===== config.mk =====
export PLATFORM = ihp-sg13g2
export DESIGN_NAME = pc_fetch_ctrl_flat
export DESIGN_NICKNAME = d
export VERILOG_FILES = /design/src/rtl/pc_pkg.sv /design/src/rtl/pc_fetch_ctrl_if.sv /design/src/rtl/pc_next_sel.sv /design/src/rtl/pc_fetch_ctrl.sv /design/src/flat_wrapper.sv
export SDC_FILE = /design/constraint.sdc
export NUM_CORES = 1
export LEC_CHECK = 0
export BUFFER_PORTS_ARGS = -buffer_cell sg13g2_buf_2
export CORE_ASPECT_RATIO = 0.5
export CORE_MARGIN = 18
export CORE_UTILIZATION = 43
export CTS_CLUSTER_SIZE = 5
export DETAILED_ROUTE_END_ITERATION = 6
export GPL_TIMING_DRIVEN = 0
export PLACE_DENSITY = 0.71
export SETUP_SLACK_MARGIN = 0.05
export SLEW_MARGIN = 20
export SYNTH_ARGS = -nofsm -noshare
export SYNTH_HDL_FRONTEND = slang
export SYNTH_SLANG_ARGS = --single-unit

===== constraint.sdc =====
create_clock -name clk -period 1.2 [get_ports clk]
set_input_delay 0.06 -clock clk [delete_from_list [all_inputs] [get_ports clk]]
set_output_delay 0.06 -clock clk [all_outputs]
set_load 0.02 [all_outputs]

===== src/rtl/pc_pkg.sv =====
// rtl/pc_pkg.sv - shared types and defaults for the PC fetch stage
package pc_pkg;

    localparam logic [31:0] DEFAULT_RESET_PC = 32'h0000_0000;
    localparam int unsigned DEFAULT_STEP     = 4;

    typedef enum logic [1:0] {BOOT, ISSUE, WAIT} fetch_state_e;

    typedef enum logic [1:0] {SEQ, BR, JMP, PEND} redir_src_e;

endpackage


===== src/rtl/pc_fetch_ctrl_if.sv =====
// rtl/pc_fetch_ctrl_if.sv - instruction-memory request interface of the fetch stage
interface pc_fetch_ctrl_if #(
    parameter int WIDTH = 32
);
    logic             imem_valid;
    logic             imem_ready;
    logic [WIDTH-1:0] imem_addr;
    logic [WIDTH-1:0] pc_next_seq;

    modport master (
        output imem_valid,
        output imem_addr,
        output pc_next_seq,
        input  imem_ready
    );

    modport slave (
        input  imem_valid,
        input  imem_addr,
        input  pc_next_seq,
        output imem_ready
    );
endinterface


===== src/rtl/pc_next_sel.sv =====
// rtl/pc_next_sel.sv - priority select of the next PC: pending > jump > branch > sequential
module pc_next_sel
    import pc_pkg::*;
#(
    parameter int WIDTH = 32
) (
    input  logic             pend_vld,
    input  logic [WIDTH-1:0] pend_tgt,
    input  logic             jump,
    input  logic [WIDTH-1:0] jump_tgt,
    input  logic             branch,
    input  logic [WIDTH-1:0] branch_tgt,
    input  logic [WIDTH-1:0] seq_pc,
    output logic [WIDTH-1:0] next_pc
);
    redir_src_e src;

    always_comb begin
        src = SEQ;
        if (pend_vld) begin
            src = PEND;
        end else if (jump) begin
            src = JMP;
        end else if (branch) begin
            src = BR;
        end

        next_pc = seq_pc;
        case (src)
            PEND:    next_pc = pend_tgt;
            JMP:     next_pc = jump_tgt;
            BR:      next_pc = branch_tgt;
            default: next_pc = seq_pc;
        endcase
    end
endmodule


===== src/rtl/pc_fetch_ctrl.sv =====
// rtl/pc_fetch_ctrl.sv - PC register and imem request handshake with one buffered redirect
// Optional PC_ALIGN_CHECK_EN: misaligned redirects are dropped and flagged on a sticky misalign output.
module pc_fetch_ctrl
    import pc_pkg::*;
#(
    parameter int               WIDTH    = 32,
    parameter logic [WIDTH-1:0] RESET_PC = WIDTH'(DEFAULT_RESET_PC),
    parameter int unsigned      STEP     = DEFAULT_STEP
) (
    input  logic             clk,
    input  logic             rst_n,
    input  logic             stall,
    input  logic             branch,
    input  logic [WIDTH-1:0] branch_tgt,
    input  logic             jump,
    input  logic [WIDTH-1:0] jump_tgt,
`ifdef PC_ALIGN_CHECK_EN
    output logic             misalign,
`endif
    pc_fetch_ctrl_if.master  imem
);
    localparam logic [WIDTH-1:0] ALIGN_MASK = WIDTH'(STEP - 1);

    fetch_state_e     state_q, state_d;
    logic [WIDTH-1:0] pc_q, pc_d;
    logic             pend_vld_q, pend_vld_d;
    logic [WIDTH-1:0] pend_tgt_q, pend_tgt_d;

    logic             jump_ok, branch_ok, redir;
    logic [WIDTH-1:0] jump_t, branch_t, redir_tgt, seq_pc, sel_pc;

`ifdef PC_ALIGN_CHECK_EN
    logic misalign_q, misalign_d;
    logic jump_bad, branch_bad;

    assign jump_bad   = |(jump_tgt & ALIGN_MASK);
    assign branch_bad = |(branch_tgt & ALIGN_MASK);
    // A misaligned jump still shadows a same-cycle branch; both are lost.
    assign jump_ok    = jump & ~jump_bad;
    assign branch_ok  = branch & ~jump & ~branch_bad;
    assign jump_t     = jump_tgt;
    assign branch_t   = branch_tgt;
    assign misalign_d = misalign_q | (jump & jump_bad) | (branch & ~jump & branch_bad);
    assign misalign   = misalign_q;
`else
    assign jump_ok    = jump;
    assign branch_ok  = branch & ~jump;
    assign jump_t     = jump_tgt & ~ALIGN_MASK;
    assign branch_t   = branch_tgt & ~ALIGN_MASK;
`endif

    assign redir     = jump_ok | branch_ok;
    assign redir_tgt = jump_ok ? jump_t : branch_t;
    assign seq_pc    = pc_q + WIDTH'(STEP);

    assign imem.imem_addr   = pc_q;
    assign imem.pc_next_seq = seq_pc;

    pc_next_sel #(.WIDTH(WIDTH)) u_next_sel (
        .pend_vld   (pend_vld_q),
        .pend_tgt   (pend_tgt_q),
        .jump       (jump_ok),
        .jump_tgt   (jump_t),
        .branch     (branch_ok),
        .branch_tgt (branch_t),
        .seq_pc     (seq_pc),
        .next_pc    (sel_pc)
    );

    always_comb begin
        state_d         = state_q;
        pc_d            = pc_q;
        pend_vld_d      = pend_vld_q;
        pend_tgt_d      = pend_tgt_q;
        imem.imem_valid = 1'b0;
        case (state_q)
            BOOT: begin
                state_d = ISSUE;
                if (redir) pc_d = sel_pc;
            end
            ISSUE: begin
                imem.imem_valid = ~stall;
                if (stall) begin
                    if (redir) pc_d = sel_pc;
                end else if (imem.imem_ready) begin
                    pc_d = sel_pc;
                end else begin
                    state_d = WAIT;
                    if (redir) begin
                        pend_vld_d = 1'b1;
                        pend_tgt_d = redir_tgt;
                    end
                end
            end
            WAIT: begin
                imem.imem_valid = 1'b1;
                if (imem.imem_ready) begin
                    state_d    = ISSUE;
                    pc_d       = sel_pc;
                    pend_vld_d = 1'b0;
                end else if (redir) begin
                    pend_vld_d = 1'b1;
                    pend_tgt_d = redir_tgt;
                end
            end
            default: state_d = BOOT;
        endcase
    end

    always_ff @(posedge clk or negedge rst_n) begin
        if (!rst_n) begin
            state_q    <= BOOT;
            pc_q       <= RESET_PC;
            pend_vld_q <= 1'b0;
            pend_tgt_q <= '0;
`ifdef PC_ALIGN_CHECK_EN
            misalign_q <= 1'b0;
`endif
        end else begin
            state_q    <= state_d;
            pc_q       <= pc_d;
            pend_vld_q <= pend_vld_d;
            pend_tgt_q <= pend_tgt_d;
`ifdef PC_ALIGN_CHECK_EN
            misalign_q <= misalign_d;
`endif
        end
    end
endmodule


===== src/flat_wrapper.sv =====
// flat-port wrapper written by rule: the top's interface ports become plain ports
module pc_fetch_ctrl_flat import pc_pkg::*;
#(
    parameter int               WIDTH    = 32,
    parameter logic [WIDTH-1:0] RESET_PC = WIDTH'(DEFAULT_RESET_PC),
    parameter int unsigned      STEP     = DEFAULT_STEP
)
  (clk, rst_n, stall, branch, branch_tgt, jump, jump_tgt, imem_imem_valid, imem_imem_addr, imem_pc_next_seq, imem_imem_ready);
  pc_fetch_ctrl_if #(.WIDTH(WIDTH)) imem_i ();
  input  logic clk;
  input  logic rst_n;
  input  logic stall;
  input  logic branch;
  input  logic [WIDTH-1:0] branch_tgt;
  input  logic jump;
  input  logic [WIDTH-1:0] jump_tgt;
  output wire logic [$bits(imem_i.imem_valid)-1:0] imem_imem_valid;
  output wire logic [$bits(imem_i.imem_addr)-1:0] imem_imem_addr;
  output wire logic [$bits(imem_i.pc_next_seq)-1:0] imem_pc_next_seq;
  input wire logic [$bits(imem_i.imem_ready)-1:0] imem_imem_ready;
  assign imem_imem_valid = imem_i.imem_valid;
  assign imem_imem_addr = imem_i.imem_addr;
  assign imem_pc_next_seq = imem_i.pc_next_seq;
  assign imem_i.imem_ready = imem_imem_ready;
  pc_fetch_ctrl #(.WIDTH(WIDTH), .RESET_PC(RESET_PC), .STEP(STEP)) u_core (.clk(clk), .rst_n(rst_n), .stall(stall), .branch(branch), .branch_tgt(branch_tgt), .jump(jump), .jump_tgt(jump_tgt), .imem(imem_i));
endmodule

==> results.toml, run 1 <==
[global_route]
grt_first_pass_wirelength_um = 45550
grt-ovfl-total = 0
grtUsageTotal = 0.1297
antenna_found_initial = 0
grt_max_degree = 17
grt_pass1_vias = 6076

[status]
violations = "max-fanout violations, negative setup slack"
status = "finished, violations left"

[clock_tree]
clock_path_buffers = 2
cts_tree = "done"
htree_levels = 4
clock-root-buffer = "buf_8"
cts_num_sinks = 65
cts_buffers = 17
clk_latency_ns = 0.30
path_clk_slew_ns = 0.03

[pwr]
pwr-share-clk = 0.211
powerDensity_nw_per_um2 = 973.1
intPower_w = 0.009154
combPwrFrac = 0.453
ir_drop_v = 0.02066
p_switching_w = 0.004834
pwr-share-seq = 0.336
swShare = 0.3456
p_leak_nw = 452.9

[sta]
drv_fanout = 1
final.period_utilization = 1.391
fin_skew_ns = 0.006448
layout_min_cycle_time_ns = 1.670
worst_pin_slew_ns = 0.3187
hold_violations = 0
hold_slack_ns = 0.02107
rsz0062_at_grt = "yes"
timing.slew.headroom = 0.8729
finalSetupViolations = 89
setup_slack_ns = -0.4698
clock.fmax_ghz = 0.5989
slew_viol_final = 0

[worst_setup_path]
startpoint = "u_core.imem.imem_addr[12]"
reg2reg_to = "u_core.imem.imem_addr[31]"
cp-start-kind = "flop"
timing.rr.start = "u_core.imem.imem_addr[12]"
ff2ff_setup_slack_ns = -0.36
cp_max_fo = 5
crit_type = "reg -> out"
end_kind = "output port"
setup.worst_path.end = "imem_pc_next_seq[28]"
arrival_ns = 1.61
reg2regPathDepth = 9
crit_required_ns = 1.14

[routing]
routedWlPerCell_um = 36.12
drtPass1Iterations = 7
vias_per_cell = 7.001
routed_wl_um = 35470
via_count = 6875
antenna_left = 0
first_iter_violations = 898
drc = 0

[flow_run]
maxCapViolCount = 0

[placed_design]
place_congestion = 0.4984
place.port_buffers = 129
hpwl_um = 21210
preCtsSetupSlack_ns = -0.5984
dpl.cell_count = 800

[synthesis]
synth_fp_nets = 686
ys_seq_area_frac = 0.3796
synth_cells = 616
syn_area_sq_um = 8390
ys_ff_latch = 65
postSynthAreaPerCell_sq_um = 13.62
ys_warn_count = 1
synth_cell_types = 32

[floorplan]
die_x_um = 233.5
ios = 135
core_area_sq_um = 18640
fp.dieH_um = 134.8
fp.dieArea_sq_um = 31470
taps = 0
num_rows = 25
start_util = 0.4500

[cells_and_area]
final_cells = 982
area_growth_syn_to_layout_pct = 71.35
drive_above_1_share = 0.3992
antennaDiodeCount = 0
fin_nets = 1039
fillers = 665

[worst_hold_path]
hold_path_startpoint = "jump_tgt[22]"
hold_class = "in -> reg"
per-stage QoR:
step | utilization | setup TNS, ns | total power [W] | area, sq um
3_5_place_dp | 0.5438 | -25.83 | 0.008999 | 10140
3_3_place_gp | 0.5224 | -10.63 | 0.008792 | 9740
5_1_grt | 0.7711 | -26.83 | 0.01450 | 14380
4_1_cts | 0.7098 | -12.50 | 0.01288 | 13230
6_report | 0.7711 | -21.02 | 0.01399 | 14380
2_1_floorplan | - | -0.1352 | 0.007175 | 8569
state kept, by name, indices dropped and copies added, names as in the netlist:
register	cells
u_core.pend_tgt_q	30
u_core.pend_vld_q	1
u_core.state_q	2
u_core.imem.imem_addr	32
layout make-up:
cell class	count	area [sq um]	area share
Clock buffer	17	749.3	0.05213
Clock inverter	15	81.65	0.005680
Multi-Input combinational cell	466	4970	0.3457
Timing Repair Buffer	343	4238	0.2948
Buffer	60	1009	0.07018
Inverter	16	99.79	0.006942
Sequential cell	65	3228	0.2245
kinds of logic (layout without fill, tap and decap cells):
group,after synthesis,after routing,share of synthesized area
AOI/OAI and AO/OA,174,174,0.2027
and+or+nand+nor,255,255,0.2682
muxes,9,9,0.01947
DFF,65,65,0.3796
buffers and inverters,85,451,0.08155
xor gates and xnor gates,28,28,0.04845
cells in the mapped netlist, drive strengths merged:
master   n  area, sq um
and3     4        50.80
buf     69        596.9
nand3b   4        50.80
mux2     9        163.3
nand3   18        163.3
xor2     6        87.09
or3      2        25.40
nand2b   7        63.50
nor2b   30        272.2
xnor2   22        319.3
a21o     3        38.10
a22oi   38        412.2
nor3    16        145.2
nor2    56        410.1
dfrbpq  65         3184
and2    11        99.79
or2      4        36.29
o21ai   54        489.9
and4     7        101.6
inv     16        87.09
nand4   23        250.4
nand2   67        489.9
or4      4        58.06
nor4     2        32.66
a221oi   8        116.1
a21oi   71        644.1
cells in the final DEF, fill, tap and decap left out, types with 7 or more instances in the layout:
master | synthesis | final
nand3_1 | 18 | 18
a21oi_2 | 0 | 34
dfrbpq_2 | 0 | 24
buf_8 | 3 | 57
dlygate4sd3_1 | 0 | 21
a21oi_1 | 71 | 37
buf_2 | 18 | 164
nand4_1 | 23 | 23
nand2b_1 | 7 | 7
nand2_1 | 66 | 46
o21ai_1 | 54 | 54
nor3_1 | 16 | 8
xnor2_1 | 22 | 22
a22oi_1 | 38 | 38
dfrbpq_1 | 65 | 41
nor2_1 | 55 | 24
nor2b_1 | 30 | 29
buf_1 | 46 | 133
nand2_2 | 1 | 21
nor2_2 | 1 | 32
buf_16 | 0 | 39
inv_1 | 16 | 30
and2_1 | 11 | 10
mux2_1 | 9 | 8
a221oi_1 | 8 | 8
nor3_2 | 0 | 8
how the worst min path moves through the flow:
stage,endpoint,slack [ns],depth (start not counted)
after floorplan,u_core.imem.imem_addr[0],0.16,0
after global placement,u_core.imem.imem_addr[1],0.27,1
after detailed placement,u_core.imem.imem_addr[1],0.27,1
after CTS,u_core.pend_tgt_q[31],0.0001,3
after global routing,u_core.pend_tgt_q[18],0.006,4
final,u_core.pend_tgt_q[22],0.02,3
what timing repair did:
action,4_1_cts,5_1_grt
endpoints found under the hold margin,21,0
setup endpoints to repair,91,94
pin swaps,45,63
gates resized for setup,197,122
setup buffers,89,66
hold buffers,21,0
layer usage:
metal   vias up  track usage  part of all wire  wire length (um)
Metal1     2933            -                 -                 -
Metal2     3201       0.3299              0.45             16020
Metal3      696       0.1922              0.41             14590
Metal4       45     0.009643              0.13              4591
Metal5        -     0.005374            0.0074               262
power by group through the flow:
stage	sequential, W	clock, W	combinational (W)
2_1_floorplan	0.00474	0	0.00244
3_3_place_gp	0.00453	0	0.00426
3_5_place_dp	0.00456	0	0.00444
4_1_cts	0.00459	0.00292	0.00537
5_1_grt	0.00476	0.00306	0.00669
6_report	0.00470	0.00296	0.00633
critical path, cell delays in order, from the launching register on:
cell and delay, ns:
dfrbpq_2 0.21, nand4_1 0.13, buf_2 0.12, nor4_2 0.19
buf_4 0.18, buf_8 0.08, nand4_1 0.15, xnor2_1 0.13
buf_2 0.13
(Power assumes the default switching activity.)
==> run 2, diff against run 1 <==
Settings changed: PLACE_DENSITY 0.71 to 0.7, SYNTH_HIERARCHICAL set to 1.
Clock period 1.2 ns to 2.1 ns, I/O delays scaled along.
==> run 2 against run 1 <==
Net effect:
- the run ends with max-fanout violations unresolved
- register-to-register slack gained 0.61 ns
- critical path depth grew 1
- flip-flop and latch count is the same
- combinational power shrank 70%
- setup slack gained 0.68 ns
- sequential power shrank 42%
- critical endpoint is now imem_pc_next_seq[20]
==> results.toml, run 2 <==
[status]
status = "finished, violations left"
violations = "max-fanout violations"

[synthesis]
synth_commonest_cells = "91 x mux2_1, 65 x dfrbpq_1, 34 x o21ai_1, 33 x a22oi_1, 25 x xnor2_1"
synth_area_leader_cell = "dfrbpq_1"
postSynthAreaPerCell_sq_um = 18.70
yosysTopAreaCellShare = 0.4237
syn_area_sq_um = 7517
ys_warn_count = 5
ys_seq_area_frac = 0.4237
synth_cell_types = 31
synth_cells = 402
synthTopCellsByArea = "dfrbpq_1 42%, mux2_1 22%, xnor2_1 4.8%"
synth_flop_cell = "dfrbpq_1"
ys_ff_latch = 65
yosysMostFrequentCell = "mux2_1"

[clock_tree]
clock-root-buffer = "buf_8"
cts_buffers = 17
cts_num_sinks = 65
clk_latency_ns = 0.30
path_clk_slew_ns = 0.03
clock_path_buffers = 2
htree_levels = 4
cts_tree = "done"
post_cts_resized = 0

[floorplan]
start_util = 0.4438
core_area_sq_um = 16940
die_x_um = 223.0
ios = 135
fp.dieH_um = 129.5
taps = 0
fp.dieArea_sq_um = 28870
num_rows = 24

[worst_setup_path]
crit_type = "reg -> out"
crit_top_cell = "buf_2"
end_kind = "output port"
ff2ff_setup_slack_ns = 0.25
slowest_stage = "dfrbpq_1"
max_stage_delay_ns = 0.30
arrival_ns = 1.79
cp_max_fo = 8
crit_chain = "nand4_1 > buf_2 > nor4_2 > buf_2 > buf_8 > buf_1 > nand3_1 > xnor2_1 > buf_2"
crit_required_ns = 2.00
cp-start-kind = "flop"

[cells_and_area]
largest_reg_flops = 32
drive_above_1_share = 0.2733
antennaDiodeCount = 0
layout_common_cells = "133 x buf_2, 91 x mux2_1, 65 x dfrbpq_1, 63 x buf_1, 34 x o21ai_1"
fillers = 890
area_growth_syn_to_layout_pct = 31.31
fin_nets = 668
final_common_cell = "buf_2"

[pwr]
powerDensity_nw_per_um2 = 638.3
swShare = 0.2940
combPwrFrac = 0.305
ir_drop_v = 0.01055
p_leak_nw = 519.9
pwr-share-clk = 0.262
p_switching_w = 0.001852
pwr-share-seq = 0.434
intPower_w = 0.004448

[worst_hold_path]
hold_class = "in -> reg"

[flow_run]
maxCapViolCount = 0

[routing]
drc = 0
metal2_length_um = 10840
routedWlPerCell_um = 34.68
wl_metal3_um = 9823
first_iter_violations = 193
via_count = 3924
routed_wl_um = 21190
metal4_wirelength_um = 527
vias_per_cell = 6.422
drtPass1Iterations = 5
antenna_left = 0

[global_route]
grt-ovfl-total = 0
grtUsageTotal = 0.09841
grt_max_degree = 17
grt_first_pass_wirelength_um = 31000
grt_pass1_vias = 4165
antenna_found_initial = 0

[sta]
final.period_utilization = 0.9021
drv_fanout = 1
rsz0062_at_grt = "no"
hold_violations = 0
slew_viol_final = 0
timing.slew.headroom = 0.8710
fin_skew_ns = 0.004251
layout_min_cycle_time_ns = 1.894
tns_ns = 0
worst_pin_slew_ns = 0.3235
finalSetupViolations = 0
clock.fmax_ghz = 0.5279
setup_slack_ns = 0.2057

[placed_design]
place.port_buffers = 129
place_congestion = 0.5183
hpwl_um = 16800
preCtsSetupSlack_ns = -0.07245
==> run 2: cell count changes in the layout (fill, tap and decap cells not counted), sizes merged, moves of 11 or more <==
cell,delta
nor2b,-11
mux2,+83
nor3,-15
nor2,-49
dlygate4sd3,-21
buf,-176
inv,-12
o21ai,-20
nand2,-59
a21oi,-68
==> run 2: metal layers <==
layer / vias up / track usage / part of all wire
Metal1: 1961 / - / -
Metal2: 1863 / 0.2332 / 0.51
Metal3: 100 / 0.1676 / 0.46
Metal4: 0 / 0.0007942 / 0.025
Metal5: - / 0 / 0
==> run 2: cells by family (layout without fill, tap and decap cells) <==
logic type,Yosys count,in the layout,share of synthesized area
simple gates,90,90,0.1178
compound gates,87,87,0.1249
other cells,1,6,0.0009656
mux,92,92,0.2223
flops,65,65,0.4237
buf+inv,38,242,0.05432
xor+xnor,29,29,0.05601
==> run 2: power by group through the flow <==
stage               combinational (W)  clock, W  sequential, W
finish                        0.00192   0.00165        0.00273
global route                  0.00207   0.00172        0.00279
global placement              0.00188         0        0.00273
detailed placement            0.00193         0        0.00273
floorplan                     0.00102         0        0.00280
CTS                           0.00194   0.00166        0.00273
==> run 2: layout make-up <==
type                            instances  area (sq um)  share of cell area
Buffer                                 34         386.5             0.03915
Clock buffer                           17         749.3             0.07592
Clock inverter                         15         81.65            0.008272
Inverter                                4         21.77            0.002206
Multi-Input combinational cell        298          3917              0.3969
Sequential cell                        65          3184              0.3226
Tie cell                                6         43.55            0.004412
Timing Repair Buffer                  172          1486              0.1506
==> run 2: worst max-delay path, delay by kind of cell, from the launching register on <==
| kind | cells | cell delay, ns |
|---|---|---|
| AND/OR/NAND/NOR | 3 | 0.39 |
| flip-flops | 1 | 0.30 |
| buffers and inverters | 5 | 0.66 |
| XOR/XNOR | 1 | 0.14 |
==> run 2: worst paths after layout <==
path / end / from / depth (start not counted)
worst max-delay path: imem_pc_next_seq[20] / u_core/imem.imem_addr[2] / 9
worst min register to register: u_core/state_q[0] / u_core/state_q[1] / 1
min in group asynchronous: u_core/pend_tgt_q[12] / rst_n / 2
max in group asynchronous: u_core/imem.imem_addr[7] / rst_n / 4
worst max register to register: u_core/imem.imem_addr[20] / u_core/imem.imem_addr[2] / 11
worst min-delay path: u_core/state_q[0] / imem_imem_ready / 3
==> run 2: what timing repair did <==
item | in CTS | in global routing
setup endpoints to repair | 14 | 4
hold buffers | 0 | 0
pin swaps | 1 | 1
endpoints found under the hold margin | 0 | 0
setup buffers | 2 | 2
==> run 2: through the flow <==
step                      hold slack [ns]  cells  area [sq um]  total power [W]    util
after global placement             0.3030    536          8724         0.004610  0.5150
after floorplan                    0.2020    407          7553         0.003826       -
after detailed placement           0.3118    575          9007         0.004665  0.5317
after CTS                         0.01230    609          9854         0.006325  0.5817
after global routing              0.01117    611          9870         0.006573  0.5827
final                             0.03085    611          9870         0.006301  0.5827
==> run 3, diff against run 2 <==
Settings changed: BUFFER_PORTS_ARGS -buffer_cell sg13g2_buf_2 to -buffer_cell sg13g2_buf_4, CORE_UTILIZATION 43 to 29, PLACE_DENSITY 0.7 to 0.51.
==> run 3 against run 2 <==
Net effect:
- final cell count up 0.33%
- highest routed layer is now Metal5
- via count is 0.61% lower
- count of clock-buffer cells in the layout is the same
- the run still ends with max-fanout violations unresolved
- setup slack lost 0.040 ns
- flip-flop and latch count unchanged
- non-clock buffer count rose by 2
- worst hold slack better by 0.066 ns
- sequential power is essentially flat
- first-iteration DRC count down 3.6%
- critical path depth increased by 3
==> results.toml, run 3 (synthesis results as in run 2) <==
[sta]
timing.slew.headroom = 0.8478
rsz0062_at_grt = "no"
hold_violations = 0
finalSetupViolations = 0
final.period_utilization = 0.9212
fin_skew_ns = 0.005456
layout_min_cycle_time_ns = 1.934
drv_fanout = 1
setup_slack_ns = 0.1656
slew_viol_final = 0
clock.fmax_ghz = 0.5169
worst_pin_slew_ns = 0.3815

[cells_and_area]
drive_above_1_share = 0.2773
layout_common_cells = "133 x buf_4, 91 x mux2_1, 64 x dfrbpq_1, 62 x buf_1, 34 x o21ai_1"
final_common_cell = "buf_4"
antennaDiodeCount = 0
postLayoutCellArea_sq_um = 10610
area_growth_syn_to_layout_pct = 41.11
largest_reg_flops = 32
fin_nets = 670

[routing]
drtPass1Iterations = 4
drc = 0
antenna_left = 0
routed_wl_um = 24040
via_count = 3900
routedWlPerCell_um = 39.21
first_iter_violations = 186
vias_per_cell = 6.362

[worst_setup_path]
end_kind = "flop"
cp_max_fo = 8
crit_top_cell = "buf_1"
crit_chain = "buf_1 > buf_1 > buf_1 > nor2b_1 > buf_8 > buf_1 > nor3_2 > buf_8 > buf_1 > a22oi_1 > o21ai_1 > mux2_1"
slowest_stage = "nor3_2"
ff2ff_setup_slack_ns = 0.28
arrival_ns = 2.11
crit_required_ns = 2.27
max_stage_delay_ns = 0.35
crit_type = "in -> reg"
cp-start-kind = "input port"

[global_route]
grt_first_pass_wirelength_um = 34350
antenna_found_initial = 0
grtUsageTotal = 0.08081
grt-ovfl-total = 0
grt_max_degree = 17
use_metal4 = 0
grtUsagemetal2 = 0.1946
grtUsagemetal3 = 0.1355
grt_pass1_vias = 4306
busiest_layer = "Metal2"

[floorplan]
start_util = 0.3020
die_x_um = 263.7
fp.dieArea_sq_um = 39510
fp.dieH_um = 149.8
core_area_sq_um = 24890
ios = 135
num_rows = 29
taps = 0

[status]
status = "finished, violations left"
violations = "max-fanout violations"

[placed_design]
preCtsSetupSlack_ns = -0.2042
place.port_buffers = 129
placed_area_sq_um = 9709
place_congestion = 0.5022
hpwl_um = 19220

[clock_tree]
htree_levels = 4
clock_path_buffers = 2
cts_tree = "done"
cts_buffers = 17
clk_latency_ns = 0.30
path_clk_slew_ns = 0.03
cts_num_sinks = 65
clock-root-buffer = "buf_8"

[pwr]
p_switching_w = 0.001921
pwr-share-seq = 0.413
intPower_w = 0.004740
swShare = 0.2883
p_leak_nw = 981.2
pwr-share-clk = 0.250
ir_drop_v = 0.01363
combPwrFrac = 0.337
powerDensity_nw_per_um2 = 628.1

[worst_hold_path]
hold_class = "in -> reg"

[flow_run]
maxCapViolCount = 0
run 3: final cells by class:
type                            instances  area [sq um]
Fill cell                            1500         14280
Clock buffer                           17         749.3
Tie cell                                6         43.55
Multi-Input combinational cell        298          3917
Sequential cell                        65          3186
Clock inverter                         15         81.65
Inverter                                4         21.77
Buffer                                 34         386.5
Timing Repair Buffer                  174          2221
run 3: timing repair:
item,4_1_cts,5_1_grt
setup endpoints to repair,23,5
hold buffers,1,0
setup buffers,4,1
endpoints found under the hold margin,1,0
gates resized for setup,0,2
pin swaps,2,2
run 3: power by group through the flow:
| stage | Combinational, W | Clock [W] | Sequential [W] |
|---|---|---|---|
| floorplan | 0.00102 | 0 | 0.00280 |
| global placement | 0.00222 | 0 | 0.00276 |
| detailed placement | 0.00226 | 0 | 0.00276 |
| CTS | 0.00227 | 0.00168 | 0.00275 |
| global route | 0.00240 | 0.00174 | 0.00281 |
| finish | 0.00225 | 0.00166 | 0.00275 |
run 3: worst max-delay path: cells and delay by family:
| family | cells | cell delay [ns] |
|---|---|---|
| mux | 1 | 0.12 |
| buf+inv | 7 | 1.23 |
| compound gates | 2 | 0.18 |
| simple gates | 2 | 0.46 |
run 3: metrics by stage:
step / cells / TNS [ns] / power, W / utilization / hold WS, ns
global route: 613 / 0 / 0.006951 / 0.4262 / 0.08033
floorplan: 407 / 0 / 0.003826 / - / 0.2020
finish: 613 / 0 / 0.006662 / 0.4262 / 0.09720
detailed placement: 575 / -1.774 / 0.005016 / 0.3901 / 0.3092
CTS: 612 / 0 / 0.006704 / 0.4255 / 0.07869
global placement: 536 / 0 / 0.004987 / 0.3787 / 0.2981
run 3: final timing paths:
path / end / start / depth (start not counted)
setup / recovery: u_core/imem.imem_addr[11] / jump / 12
hold / removal: u_core/imem.imem_addr[28] / branch_tgt[28] / 4
setup reg to reg: u_core/imem.imem_addr[21] / u_core/imem.imem_addr[11] / 10
hold reg to reg: u_core/pend_tgt_q[16] / u_core/pend_tgt_q[16] / 1
max in group asynchronous: u_core/imem.imem_addr[7] / rst_n / 4
min in group asynchronous: u_core/pend_tgt_q[24] / rst_n / 2
run 3: layer usage:
| layer | share of wire | routed length (um) |
|---|---|---|
| Metal5 | 0.00021 | 5 |
| Metal4 | 0.010 | 241 |
| Metal3 | 0.46 | 10970 |
| Metal2 | 0.53 | 12820 |
